<file path="src/rtl/ntt_pkg.sv">
// Shared types and helpers for the NTT stage scheduler.
// Mode/state encodings and a width helper that never returns 0.
package ntt_pkg;

    typedef enum logic {
        NTT_FWD = 1'b0,
        NTT_INV = 1'b1
    } ntt_mode_e;

    typedef enum logic [1:0] {
        IDLE,
        ISSUE,
        DRAIN,
        FIN
    } sched_state_e;

    // Counter width for a count of v values; a 1-value counter still needs one bit.
    function automatic int clog2_min1(input int v);
        return (v > 1) ? $clog2(v) : 1;
    endfunction

endpackage

</file>
<file path="src/rtl/ntt_delay_line.sv">
// Resettable fixed-depth shift register; matches issued read addresses
// to the PE result latency so they come back out as write addresses.
module ntt_delay_line #(
    parameter int WIDTH = 8,
    parameter int DEPTH = 1
) (
    input  logic             clk,
    input  logic             reset,
    input  logic [WIDTH-1:0] din,
    output logic [WIDTH-1:0] dout
);

    logic [WIDTH-1:0] pipe [DEPTH];

    // NOTE: this array is deliberately reset; a stale valid bit would otherwise
    // emit a phantom write right after a mid-run abort.
    always_ff @(posedge clk or negedge reset) begin
        if (!reset) begin
            for (int i = 0; i < DEPTH; i++) pipe[i] <= '0;
        end else begin
            pipe[0] <= din;
            for (int i = 1; i < DEPTH; i++) pipe[i] <= pipe[i-1];
        end
    end

    assign dout = pipe[DEPTH-1];

endmodule

</file>
<file path="src/rtl/ntt_stage_sched.sv">
// Radix-2 NTT stage scheduler: issues LANES butterflies per cycle across all
// stages, forward (CT) or inverse (GS) ordering, with latency-matched writes.
module ntt_stage_sched
    import ntt_pkg::*;
#(
    parameter int N      = 256,
    parameter int LANES  = 2,
    parameter int PE_LAT = 4,
    localparam int LOGN  = $clog2(N),
    localparam int AW    = LOGN,
    localparam int TW    = LOGN - 1,
    localparam int SW    = $clog2(LOGN),
    localparam int CPS   = N / (2 * LANES)
) (
    input  logic                clk,
    input  logic                reset,
    input  logic                start,
    input  logic                mode,
    input  logic                hold,
    output logic                rd_valid,
    output logic [LANES*AW-1:0] rd_addr_top,
    output logic [LANES*AW-1:0] rd_addr_bot,
    output logic [LANES*TW-1:0] tw_idx,
    output logic                wr_valid,
    output logic [LANES*AW-1:0] wr_addr_top,
    output logic [LANES*AW-1:0] wr_addr_bot,
    output logic [SW-1:0]       stage,
    output logic                last_stage,
    output logic                busy,
    output logic                done
);

    localparam int CW = clog2_min1(CPS);
    localparam int DW = clog2_min1(PE_LAT);
    localparam int DLW = 1 + 2 * LANES * AW;

    sched_state_e        state_q, state_d;
    ntt_mode_e           mode_q, mode_d;
    logic [CW-1:0]       c_q, c_d;
    logic [DW-1:0]       dcnt_q, dcnt_d;
    logic [SW-1:0]       stage_q, stage_d;
    logic                rd_valid_q, rd_valid_d;
    logic [LANES*AW-1:0] rd_top_q, rd_top_d, nxt_top;
    logic [LANES*AW-1:0] rd_bot_q, rd_bot_d, nxt_bot;
    logic [LANES*TW-1:0] tw_q, tw_d, nxt_tw;
    logic                busy_q, busy_d;
    logic                done_q, done_d;

    // Returns {top, bot, twiddle} for butterfly b of stage s.
    function automatic logic [2*AW+TW-1:0] bfly(input logic [AW-1:0] b,
                                                input logic [SW-1:0] s,
                                                input logic          inv);
        logic [AW-1:0] h, m, low, top, bot, tw_full;
        h       = inv ? (AW'(LOGN - 1) - AW'(s)) : AW'(s);
        m       = AW'(1) << h;
        low     = b & (m - AW'(1));
        top     = ((b >> h) << (h + AW'(1))) | low;
        bot     = top + m;
        tw_full = inv ? (low << s) : (low << (AW'(LOGN - 1) - h));
        return {top, bot, TW'(tw_full)};
    endfunction

    for (genvar k = 0; k < LANES; k++) begin : g_lane
        logic [2*AW+TW-1:0] res;
        assign res = bfly(AW'(int'(c_q) * LANES + k), stage_q, mode_q == NTT_INV);
        assign nxt_top[k*AW +: AW] = res[2*AW+TW-1 -: AW];
        assign nxt_bot[k*AW +: AW] = res[AW+TW-1 -: AW];
        assign nxt_tw[k*TW +: TW]  = res[TW-1:0];
    end

    // NOTE: every signal written here gets a default first, so no path leaves
    // one unassigned and no latch is inferred.
    always_comb begin
        state_d    = state_q;
        mode_d     = mode_q;
        c_d        = c_q;
        dcnt_d     = dcnt_q;
        stage_d    = stage_q;
        rd_valid_d = 1'b0;
        rd_top_d   = rd_top_q;
        rd_bot_d   = rd_bot_q;
        tw_d       = tw_q;
        busy_d     = busy_q;
        done_d     = 1'b0;

        case (state_q)
            IDLE: begin
                if (start) begin
                    state_d = ISSUE;
                    mode_d  = mode ? NTT_INV : NTT_FWD;
                    busy_d  = 1'b1;
                    c_d     = '0;
                    dcnt_d  = '0;
                    stage_d = '0;
                end
            end
            ISSUE: begin
                if (!hold) begin
                    rd_valid_d = 1'b1;
                    rd_top_d   = nxt_top;
                    rd_bot_d   = nxt_bot;
                    tw_d       = nxt_tw;
                    if (c_q == CW'(CPS - 1)) begin
                        c_d     = '0;
                        dcnt_d  = '0;
                        state_d = DRAIN;
                    end else begin
                        c_d = c_q + CW'(1);
                    end
                end
            end
            DRAIN: begin
                // Wait until the last write of this stage has left the PEs.
                if (dcnt_q == DW'(PE_LAT - 1)) begin
                    dcnt_d = '0;
                    if (stage_q == SW'(LOGN - 1)) begin
                        state_d = FIN;
                    end else begin
                        stage_d = stage_q + SW'(1);
                        state_d = ISSUE;
                    end
                end else begin
                    dcnt_d = dcnt_q + DW'(1);
                end
            end
            FIN: begin
                state_d = IDLE;
                done_d  = 1'b1;
                busy_d  = 1'b0;
                stage_d = '0;
            end
            default: state_d = IDLE;
        endcase
    end

    // NOTE: state uses non-blocking assignments so every register samples
    // pre-edge values regardless of evaluation order.
    always_ff @(posedge clk or negedge reset) begin
        if (!reset) begin
            state_q    <= IDLE;
            mode_q     <= NTT_FWD;
            c_q        <= '0;
            dcnt_q     <= '0;
            stage_q    <= '0;
            rd_valid_q <= 1'b0;
            rd_top_q   <= '0;
            rd_bot_q   <= '0;
            tw_q       <= '0;
            busy_q     <= 1'b0;
            done_q     <= 1'b0;
        end else begin
            state_q    <= state_d;
            mode_q     <= mode_d;
            c_q        <= c_d;
            dcnt_q     <= dcnt_d;
            stage_q    <= stage_d;
            rd_valid_q <= rd_valid_d;
            rd_top_q   <= rd_top_d;
            rd_bot_q   <= rd_bot_d;
            tw_q       <= tw_d;
            busy_q     <= busy_d;
            done_q     <= done_d;
        end
    end

    logic [DLW-1:0] dl_out;

    ntt_delay_line #(
        .WIDTH(DLW),
        .DEPTH(PE_LAT)
    ) u_delay (
        .clk  (clk),
        .reset(reset),
        .din  ({rd_valid_q, rd_top_q, rd_bot_q}),
        .dout (dl_out)
    );

    assign wr_valid    = dl_out[DLW-1];
    assign wr_addr_top = dl_out[2*LANES*AW-1 -: LANES*AW];
    assign wr_addr_bot = dl_out[LANES*AW-1:0];

    assign rd_valid    = rd_valid_q;
    assign rd_addr_top = rd_top_q;
    assign rd_addr_bot = rd_bot_q;
    assign tw_idx      = tw_q;
    assign stage       = stage_q;
    assign busy        = busy_q;
    assign done        = done_q;
    assign last_stage  = busy_q && (stage_q == SW'(LOGN - 1));

endmodule

</file>
<file path="config.mk">
export PLATFORM = asap7
export DESIGN_NAME = ntt_stage_sched
export DESIGN_NICKNAME = d
export VERILOG_FILES = /design/src/rtl/ntt_pkg.sv /design/src/rtl/ntt_delay_line.sv /design/src/rtl/ntt_stage_sched.sv
export SDC_FILE = /design/constraint.sdc
export NUM_CORES = 1
export LEC_CHECK = 0
export ABC_AREA = 1
export BUFFER_PORTS_ARGS = -buffer_cell BUFx3_ASAP7_75t_R
export CAP_MARGIN = 40
export CORE_ASPECT_RATIO = 1.5
export CORE_MARGIN = 1
export CORE_UTILIZATION = 50
export CORNER = BC
export CTS_CLUSTER_SIZE = 10
export DETAILED_ROUTE_END_ITERATION = 10
export GPL_ROUTABILITY_DRIVEN = 0
export PLACE_DENSITY = 0.72
export SYNTH_ARGS = -nofsm -noshare
export SYNTH_HDL_FRONTEND = slang
export SYNTH_SLANG_ARGS = --single-unit
</file>
<file path="constraint.sdc">
# times in ps, capacitances in fF
create_clock -name clk -period 234 [get_ports clk]
set_input_delay 70.2 -clock clk [delete_from_list [all_inputs] [get_ports clk]]
set_output_delay 70.2 -clock clk [all_outputs]
set_load 0.5 [all_outputs]
</file>
Yosys cells after proc, flatten, opt, wreduce, memory -nomap -nowiden
Index checks and enable logic that the tools add are counted.

operators by class
  reductions and logical operators = 13
  add/subtract/negate cells = 10
  divide/modulo/power cells = 0
  shifts and indexed selects = 9
  bitwise gates (word level) = 5
  $mul = 0
  eq/ne operators = 11
  $lt $le $gt $ge = 0
  mux-type cells = 28

operator list
  kind                                                                number
  2-bit two-way mux                                                   9
  6-bit two-way mux                                                   3
  8-bit adder                                                         2
  8-bit bitwise OR                                                    2
  8-bit by 3-bit left shift with 7-bit output                         2
  8-bit by 8-bit left shift with 7-bit output                         2
  8-bit by 8-bit left shift with 8-bit output                         2
  7-bit two-way mux                                                   2
  6-bit one-hot mux with 2 select lines                               1
  4-bit AND reduction                                                 3
  2-bit != test, second input constant                                5
  3-bit two-way mux                                                   3
  3-bit one-hot mux with 3 select lines                               1
  7-bit by 1-bit adder with 8-bit output, second input constant       1
  8-bit by 1-bit adder with 8-bit output, second input constant       1
  7-bit by 8-bit AND with 8-bit output                                1
  8-bit AND                                                           1
  8-bit two-way mux                                                   1
  2-bit one-hot mux with 4 select lines                               1
  1-bit by 8-bit left shift with 8-bit output, first input constant   1
  7-bit by 8-bit >> shifter with 8-bit output                         1
  8-bit by 8-bit >> shifter with 8-bit output                         1
  3-bit by 8-bit subtractor with 8-bit output, first input constant   1
  8-bit by 1-bit subtractor with 8-bit output, second input constant  1
  other kinds (18)                                                    28

word-level totals
  memory bits (writable) = 0
  latch bits = 0
  memories = 0
  bits in registers = 195
  bits in read-only memories = 0

Longest topological paths before layout
Gate-level depths: netlist of run 1.

  depth in word-level cells = 7
  gate-level depth with buffers = 11
  gate-level depth less buffers = 9

Hierarchy
From an unflattened synthesis of run 1, not the netlist that was laid out.

unflattened totals
  cells, all modules = 657
  area, all modules = 108.679 um^2

modules (own cells, without submodules)
  module           sequential area each (um^2)  times used  area an instance (um^2)  cells an instance
  ntt_delay_line   50.039                       1           62.111                   298
  ntt_stage_sched  18.575                       1           46.569                   359

Least setup slack after synthesis of run 1
No wires, ideal clock.

  kind = flip-flop to flip-flop
  start point = register mode_q
  end point = register rd_bot_q[11], in the netlist rd_addr_bot[11]
  setup slack = 16.7 ps
  buffers on the path = 1
  stages on the path, launching flop included = 10
  library setup time = 15.1 ps
  data required time = 218.9 ps
  arrival = 202.2 ps
  cell sequence = DFFASRHQNx1 BUFx4f XOR2x2 NOR2x1 NOR2x2 INVx1 OAI21x1 NAND2x1 AOI21x1 AOI21x1

on the way
  cells in the longest elaborated chain, start to end = 6
  elaborated cells between the ends (all ways) = 9
  those cells by class = add/sub (3); shift (3); mux (1); bitwise (2)

RTL lines
  what                                                                                            line                    RTL
  from (decl)                                                                                     ntt_stage_sched.sv:38   ntt_mode_e mode_q, mode_d;
  from (signal assigned)                                                                          ntt_stage_sched.sv:153  mode_q <= mode_d;
  8-bit two-way mux (*)                                                                           ntt_stage_sched.sv:54   h = inv ? (AW'(LOGN - 1) - AW'(s)) : AW'(s);
  parallel branches: the longest is 4 deep, another holds 8-bit by 1-bit adder with 8-bit output  --
  8-bit adder (*)                                                                                 ntt_stage_sched.sv:58   bot = top + m;
  to (signal assigned)                                                                            ntt_stage_sched.sv:159  rd_bot_q <= rd_bot_d;
  to (decl)                                                                                       ntt_stage_sched.sv:44   logic [LANES*AW-1:0] rd_bot_q, rd_bot_d, nxt_bot;

Mark *: on every way between the ends.
A chain may end at the register's enable or synchronous reset.

Worst setup path in the final report of run 1
Same ends and word-level chain as after synthesis.

==> reports/qor.csv, run 1 <==
metric,value,unit
yosysMostFrequentCell,INVx1,
ys_seq_area_frac,0.598,
cts_buffers,17,
core,160,um^2
fmax,4.29,GHz
wire_per_inst,1.66,um
grt.total_usage,0.0853,
die_height,17.7,um
power.internal,2720,uW
fillers,791,
worst_slew_pin_slew,76.6,ps
nets,779,
yosysWarnings,1,
synth-seq-cells,129,
max_cap_viol_count,0,
final-hold-violation-count,0,
m3_usage,0.210,
clk_pin_slew,12,ps
path_cells,BUFx3 > XNOR2x2 > INVx3 > OAI21x1 > AOI21x1 > OAI21x1 > NAND2x1 > AOI21x1 > AOI21x1,
m2_usage,0.151,
cts_buffer_depth,2,
period_minus_slack,233,ps
setup-tns-final,0,ps
synth_cells,551,
grt_overflow,0,
power_frac_comb,0.451,
cts_tree,built,
post-place-ws,4.91,ps
clock-sinks,129,
die_area,220,um^2
switching_share,0.367,
wirelength,1.49,mm
startpoint_type,register,
avgSynthCellArea,0.149,um^2
setup_viol,0,
insertion_delay,62,ps
drc,0,
p_switching,1580,uW
diodes,0,
worst-path-max-fanout,10,
io_pins,91,
slowest_delay,51,ps
wl_m4,106,um
p_seq_frac,0.340,
synth_comb_area_leader,compound AO/OA/AOI/OAI gates,
path_buf_inv,2,
vias,5143,
ir_drop,14500,uV
syn2layout_area_growth,27.5,%
maxSlewViolCount,0,
p_per_area,41200,nW/um^2
maxSlewHeadroom,0.761,
grt_pass1_vias,4965,
drive_gt1_frac,0.249,
start_util,0.513,
dp_hpwl,1.13,mm
rsz0062_at_grt,true,
cp_top_family,compound AO/OA/AOI/OAI gates,
use_m4,0.0242,
first_pass_iters,2,
grt_max_degree,49,
fin_ws,1.01,ps
yosysTopAreaCell,DFFASRHQNx1,
drt-m2-wl,433,um
crit_required,279,ps
synthTopCellsByArea,"DFFASRHQNx1 (60%), INVx1 (7.9%), BUFx2 (4.7%)",
drt_iter0_drc,205,
synthAdderAreaFrac,0,
dieWidth,12.4,um
row_count,57,
clockRootBuffer,BUFx4,
endpoint_kind,register,
cp_common_cell,AOI21x1,
cp.arrival,278,ps
vias_per_cell,5.71,
synth.distinct_cells,30,
clock_skew,4.59,ps
holdWs,13.5,ps
grt_pass1_wl,2.36,mm
synth_commonest_cells,"INVx1 (148), DFFASRHQNx1 (129), BUFx2 (53)",
synth-compound-area-share,0.146,
crit_type,register to register,
yosys.area_share.xor_xnor,0.00980,
synth_top_area_frac,0.598,
ant_nets,0,
htree_num_levels,4,
grt-busiest-layer,M3,
synth_ff_type,DFFASRHQNx1,
synthesis.area,81.8,um^2
p_leak,0.0476,uW
pwr-share-clk,0.209,
synth-simple-area-share,0.110,
outcome,"complete, no violations",
hold_class,input port to async pin,
wl_m3,902,um
synth_async_sr_flop_share,1.00,
cpMaxStageDelayCell,DFFASRHQNx1,
port_buffers,87,
finalCritPeriodShare,0.996,
## registers in the layout (all words and copies together), names as in the netlist
register	cells
busy	1
c_q	6
dcnt_q	2
done	1
mode_q	1
rd_addr_bot	10
rd_addr_top	9
rd_valid	1
stage	3
state_q	2
tw_idx	13
u_delay.dout	20
u_delay.pipe	60
## cell families (layout without fill, tap and decap cells)
logic type / Yosys count / after routing
flops: 129 / 129
simple gates: 98 / 98
compound gates: 109 / 109
other cells: 2 / 132
buf+inv: 208 / 313
xor+xnor: 5 / 5
## per-stage QoR
| stage | utilization | area [um^2] | instances | total power, uW |
|---|---|---|---|---|
| finish | 0.654 | 104 | 900 | 4300 |
| global route | 0.654 | 104 | 900 | 4430 |
| CTS | 0.644 | 103 | 886 | 4200 |
| detailed placement | 0.605 | 96.6 | 851 | 3280 |
| global placement | 0.605 | 96.6 | 851 | 3250 |
| floorplan | - | 87.5 | 681 | 2800 |
## power groups by stage
stage	Combinational, uW	Sequential, uW	Clock [uW]
final	1940	1460	899
after global placement	1780	1470	0
after global routing	2020	1480	931
after detailed placement	1800	1480	0
after floorplan	1340	1460	0
after CTS	1830	1460	907
## layout make-up
cell class	instances	area [um^2]	share of cell area
sequential	129	48.9	0.469
tap	114	3.32	0.0318
clock buffer	20	4.07	0.0390
timing repair buffer	133	12.0	0.115
inverter	149	6.58	0.0630
multi-input combinational	212	22.0	0.211
clock inverter	11	1.72	0.0165
tie	132	5.77	0.0553
## per-layer routing
metal	part of all wire	vias up
M5	0.034	0
M6	0	0
M4	0.071	57
M1	-	1923
M2	0.29	2891
M3	0.60	272
M7	0	-
## layout by cell type (no fill, tap or decap), drive strengths merged
master,count
TIEHI,129
NAND3,3
AO21,34
OR3,1
XNOR2,3
AOI221,1
AND2,6
AND3,19
OAI21,20
BUF,153
AO22,2
CKINVDC,3
AOI21,29
AO32,4
OA21,9
XOR2,2
OA211,2
DFFASRHQN,129
TIELO,3
INV,157
NAND2,34
AOI22,7
NOR2,34
OR4,1
AOI211,1
## path summary, 6_finish.rpt
| kind | start | to | slack [ps] | depth (start not counted) |
|---|---|---|---|---|
| worst max-delay path | mode_q | rd_addr_bot[11] | 1 | 9 |
| min in group clk | mode | mode_q | 21 | 2 |
| worst min-delay path | reset | rd_addr_top[10] | 13 | 1 |
| max in group asynchronous | reset | tw_idx[8] | 157 | 2 |
| worst max register to register | mode_q | rd_addr_bot[11] | 1 | 9 |
| worst min register to register | u_delay.pipe[110] | u_delay.pipe[77] | 28 | 1 |
## repair_timing
action,CTS,global route
resized for setup,1,6
endpoints found under the setup margin,2,18
gates cloned,0,0
hold buffers,0,0
setup buffers,4,14
pin swaps,2,12
(Power assumes the default switching activity.)
==> inputs of run 2 (changes only) <==
--- a/config.mk
+++ b/config.mk
@@ -15,7 +15,7 @@
 export CTS_CLUSTER_SIZE = 10
 export DETAILED_ROUTE_END_ITERATION = 10
 export GPL_ROUTABILITY_DRIVEN = 0
-export PLACE_DENSITY = 0.72
+export PLACE_DENSITY_LB_ADDON = 0.25
 export SYNTH_ARGS = -nofsm -noshare
 export SYNTH_HDL_FRONTEND = slang
 export SYNTH_SLANG_ARGS = --single-unit
==> reports/qor.csv, run 2 (synthesis results as in run 1) <==
metric,value,unit
die_area,220,um^2
rr_startpoint,mode_q,
wl_m4,109,um
cts_buffers,17,
worst_slew_pin_slew,65.5,ps
final-hold-violation-count,0,
clk_pin_slew,12,ps
cp_common_cell,BUFx3,
setup_viol,1,
path_buf_inv,2,
vias,5056,
setup-tns-final,-2.42,ps
drive_gt1_frac,0.250,
r2r-end,rd_addr_bot[11],
wl_m3,843,um
dp_hpwl,1.15,mm
crit_required,164,ps
wire_per_inst,1.60,um
endpoint_kind,output port,
largest_register,u_delay.pipe,
core,160,um^2
dieWidth,12.4,um
p_per_area,40500,nW/um^2
ir_drop,14300,uV
cts_tree,built,
finalCritPeriodShare,1.01,
cp.arrival,166,ps
slowest_delay,44,ps
drc,0,
row_count,57,
htree_num_levels,4,
fin_ws,-2.42,ps
io_pins,91,
drt_iter0_drc,122,
rsz0062_at_grt,true,
clock_skew,7.12,ps
cpMaxStageDelayCell,DFFASRHQNx1,
grt_max_degree,27,
postCtsHoldBufs,0,
outcome,"finished, violations left",
largest_reg_flops,60,
crit_type,register to output port,
insertion_delay,64,ps
final_common_cell,INVx1,
reg2reg_slack,2,ps
reg2reg_depth,10,
die_height,17.7,um
ant_nets,0,
max_cap_viol_count,0,
grt_pass1_vias,5011,
mostFrequentLayoutCells,"INVx1 (147), DFFASRHQNx1 (129), TIEHIx1 (129)",
cp_top_family,flip-flops,
regArea,48.9,um^2
nets,780,
m3_usage,0.201,
worst-path-max-fanout,3,
diodes,0,
port_buffers,87,
syn2layout_area_growth,27.1,%
hold_class,input port to async pin,
violations,setup timing,
grt-busiest-layer,M3,
period_minus_slack,236,ps
clock-sinks,129,
path_cells,BUFx3 > NOR2x2 > AND3x1 > BUFx3,
first_pass_iters,3,
grt.total_usage,0.0850,
drt-m2-wl,424,um
maxSlewViolCount,0,
p_leak,0.0475,uW
startpoint_type,register,
wirelength,1.45,mm
grt_overflow,0,
vias_per_cell,5.61,
fillers,837,
maxSlewHeadroom,0.795,
multi_input_area,22.2,um^2
use_m4,0.0244,
grt_pass1_wl,2.37,mm
m2_usage,0.152,
start_util,0.513,
cts_buffer_depth,2,
holdWs,15.4,ps
fmax,4.23,GHz
clockRootBuffer,BUFx4,
## run 2: stage by stage
stage	area [um^2]	setup slack [ps]	std cells	utilization	total power [uW]
CTS	103	-1.23	895	0.646	4170
global route	104	-7.88	902	0.652	4360
global placement	97.0	5.10	855	0.608	3250
floorplan	87.5	16.7	681	-	2800
finish	104	-2.42	902	0.652	4220
detailed placement	97.0	0.652	855	0.608	3280
## run 2: layout make-up
class                      count  area share
timing repair buffer         133       0.115
inverter                     149      0.0629
tap                          114      0.0320
sequential                   129       0.470
clock buffer                  19      0.0353
clock inverter                13      0.0158
tie                          132      0.0555
multi-input combinational    213       0.214
## run 2: what timing repair did
item | in CTS | in global routing
pin swaps | 4 | 13
resized for setup | 1 | 5
setup endpoints to repair | 6 | 18
gates cloned | 0 | 1
setup buffers | 8 | 6
## run 2: worst max-delay path by stage
stage	startpoint	endpoint	slack, ps	cells past startpoint
3_5_place_dp	mode_q	tw_idx[11]	0.7	7
5_1_grt	stage[1]	last_stage	-8	4
4_1_cts	stage[1]	last_stage	-1	4
2_1_floorplan	mode_q	rd_addr_bot[11]	17	9
3_3_place_gp	mode_q	rd_addr_top[12]	5	10
6_report	stage[1]	last_stage	-2	4
## run 2: metal layers
layer	vias to the layer above	share of wire
M7	-	0
M6	0	0
M5	0	0.048
M4	74	0.075
M3	263	0.58
M2	2793	0.29
M1	1926	-
## run 2: power breakdown
group / internal [uW] / total [uW] / switching (uW)
combinational: 861 / 1910 / 1050
sequential: 1310 / 1450 / 142
clock: 476 / 851 / 375
==> inputs of run 3 (changes only) <==
--- a/config.mk
+++ b/config.mk
@@ -8,9 +8,11 @@
 export ABC_AREA = 1
 export BUFFER_PORTS_ARGS = -buffer_cell BUFx3_ASAP7_75t_R
 export CAP_MARGIN = 40
+export CELL_PAD_IN_SITES_DETAIL_PLACEMENT = 1
+export CELL_PAD_IN_SITES_GLOBAL_PLACEMENT = 1
 export CORE_ASPECT_RATIO = 1.5
-export CORE_MARGIN = 1
-export CORE_UTILIZATION = 50
+export CORE_MARGIN = 1.5
+export CORE_UTILIZATION = 46
 export CORNER = BC
 export CTS_CLUSTER_SIZE = 10
 export DETAILED_ROUTE_END_ITERATION = 10
==> reports/qor.csv, run 3 (synthesis results as in run 1) <==
metric,value,unit
syn2layout_area_growth,27.1,%
start_util,0.465,
finalCritPeriodShare,1.00,
cts_buffer_depth,2,
period_minus_slack,234,ps
grt_overflow,0,
cts_tree,built,
grt_pass1_vias,5074,
mostFrequentLayoutCells,"INVx1 (147), DFFASRHQNx1 (129), TIEHIx1 (129)",
startpoint_type,register,
drt_iter0_drc,77,
die_height,19.3,um
wire_per_inst,1.79,um
p_leak,0.0472,uW
setup-tns-final,-0.499,ps
wirelength,1.61,mm
fmax,4.26,GHz
hold_class,input port to async pin,
dieWidth,13.9,um
p_per_area,41000,nW/um^2
drive_gt1_frac,0.245,
core,176,um^2
fin_ws,-0.499,ps
outcome,"finished, violations left",
vias_per_cell,5.70,
insertion_delay,65,ps
final-hold-violation-count,0,
rsz0062_at_grt,true,
crit_type,register to output port,
io_pins,91,
diodes,0,
port_buffers,87,
maxSlewHeadroom,0.724,
dp_hpwl,1.28,mm
clk_pin_slew,12,ps
first_pass_iters,3,
clockRootBuffer,BUFx4,
vias,5129,
clock_skew,8.35,ps
crit_required,164,ps
largest_reg_flops,60,
clock-sinks,129,
cts_buffers,17,
setup_viol,1,
row_count,60,
maxSlewViolCount,0,
grt.total_usage,0.0747,
fillers,1248,
nets,773,
cp.arrival,164,ps
final_common_cell,INVx1,
post-place-ws,3.78,ps
endpoint_kind,output port,
drc,0,
grt_pass1_wl,2.57,mm
ant_nets,0,
max_cap_viol_count,0,
worst-path-max-fanout,3,
worst_slew_pin_slew,88.3,ps
die_area,269,um^2
ir_drop,13900,uV
largest_register,u_delay.pipe,
htree_num_levels,4,
grt_max_degree,38,
violations,setup timing,
[run 3: cell type report]
type | instances | area (um^2) | share of cell area
well taps | 120 | 3.50 | 0.0337
flip-flops and latches | 129 | 48.9 | 0.470
multi-input cells | 212 | 22.1 | 0.213
clock inverters | 11 | 1.72 | 0.0165
inverters | 149 | 6.56 | 0.0631
tie cells | 132 | 5.77 | 0.0555
repair buffers | 127 | 11.4 | 0.110
clock buffers | 20 | 4.01 | 0.0386
[run 3: where the power goes]
part	switching [uW]	total, uW	internal, uW
combinational	1060	1920	854
clock	375	890	515
sequential	145	1460	1310
total	1580	4260	2680
[run 3: path summary, 6_finish.rpt]
kind,start,to,slack [ps],cells past startpoint
setup / recovery,stage[0],last_stage,-0.5,4
hold / removal,reset,u_delay.dout[22],6,1
setup reg to reg,mode_q,rd_addr_bot[14],3,9
hold reg to reg,u_delay.pipe[124],u_delay.pipe[91],27,1
max in group asynchronous,reset,c_q[0],155,2
min in group clk,mode,mode_q,22,2
[run 3: timing repair]
| action | CTS | global route |
|---|---|---|
| pin swaps | 1 | 11 |
| gates resized for setup | 2 | 8 |
| hold buffers | 0 | 0 |
| endpoints found under the setup margin | 2 | 16 |
| setup buffers | 2 | 7 |
[run 3: routing by layer]
metal	global-route usage	wire length, um
M2	0.128	486
M3	0.187	972
M4	0.0213	98
M5	0.0212	55
M6	0	0
M7	0	0
[run 3: metrics by stage]
stage | instance area [um^2] | hold WS, ps | power [uW] | util | cells
after floorplan | 87.5 | 30.8 | 2800 | - | 681
after global placement | 97.0 | 30.9 | 3280 | 0.552 | 860
after detailed placement | 97.0 | 31.2 | 3320 | 0.552 | 860
after CTS | 103 | 8.96 | 4220 | 0.586 | 893
after global routing | 104 | 4.18 | 4410 | 0.591 | 900
final | 104 | 5.95 | 4260 | 0.591 | 900
[run 3: worst max-delay path: stages, from the launching register on]
cell         delay [ps]
DFFASRHQNx1          43
BUFx3                19
NOR2x2                8
AND3x1               20
BUFx3                13
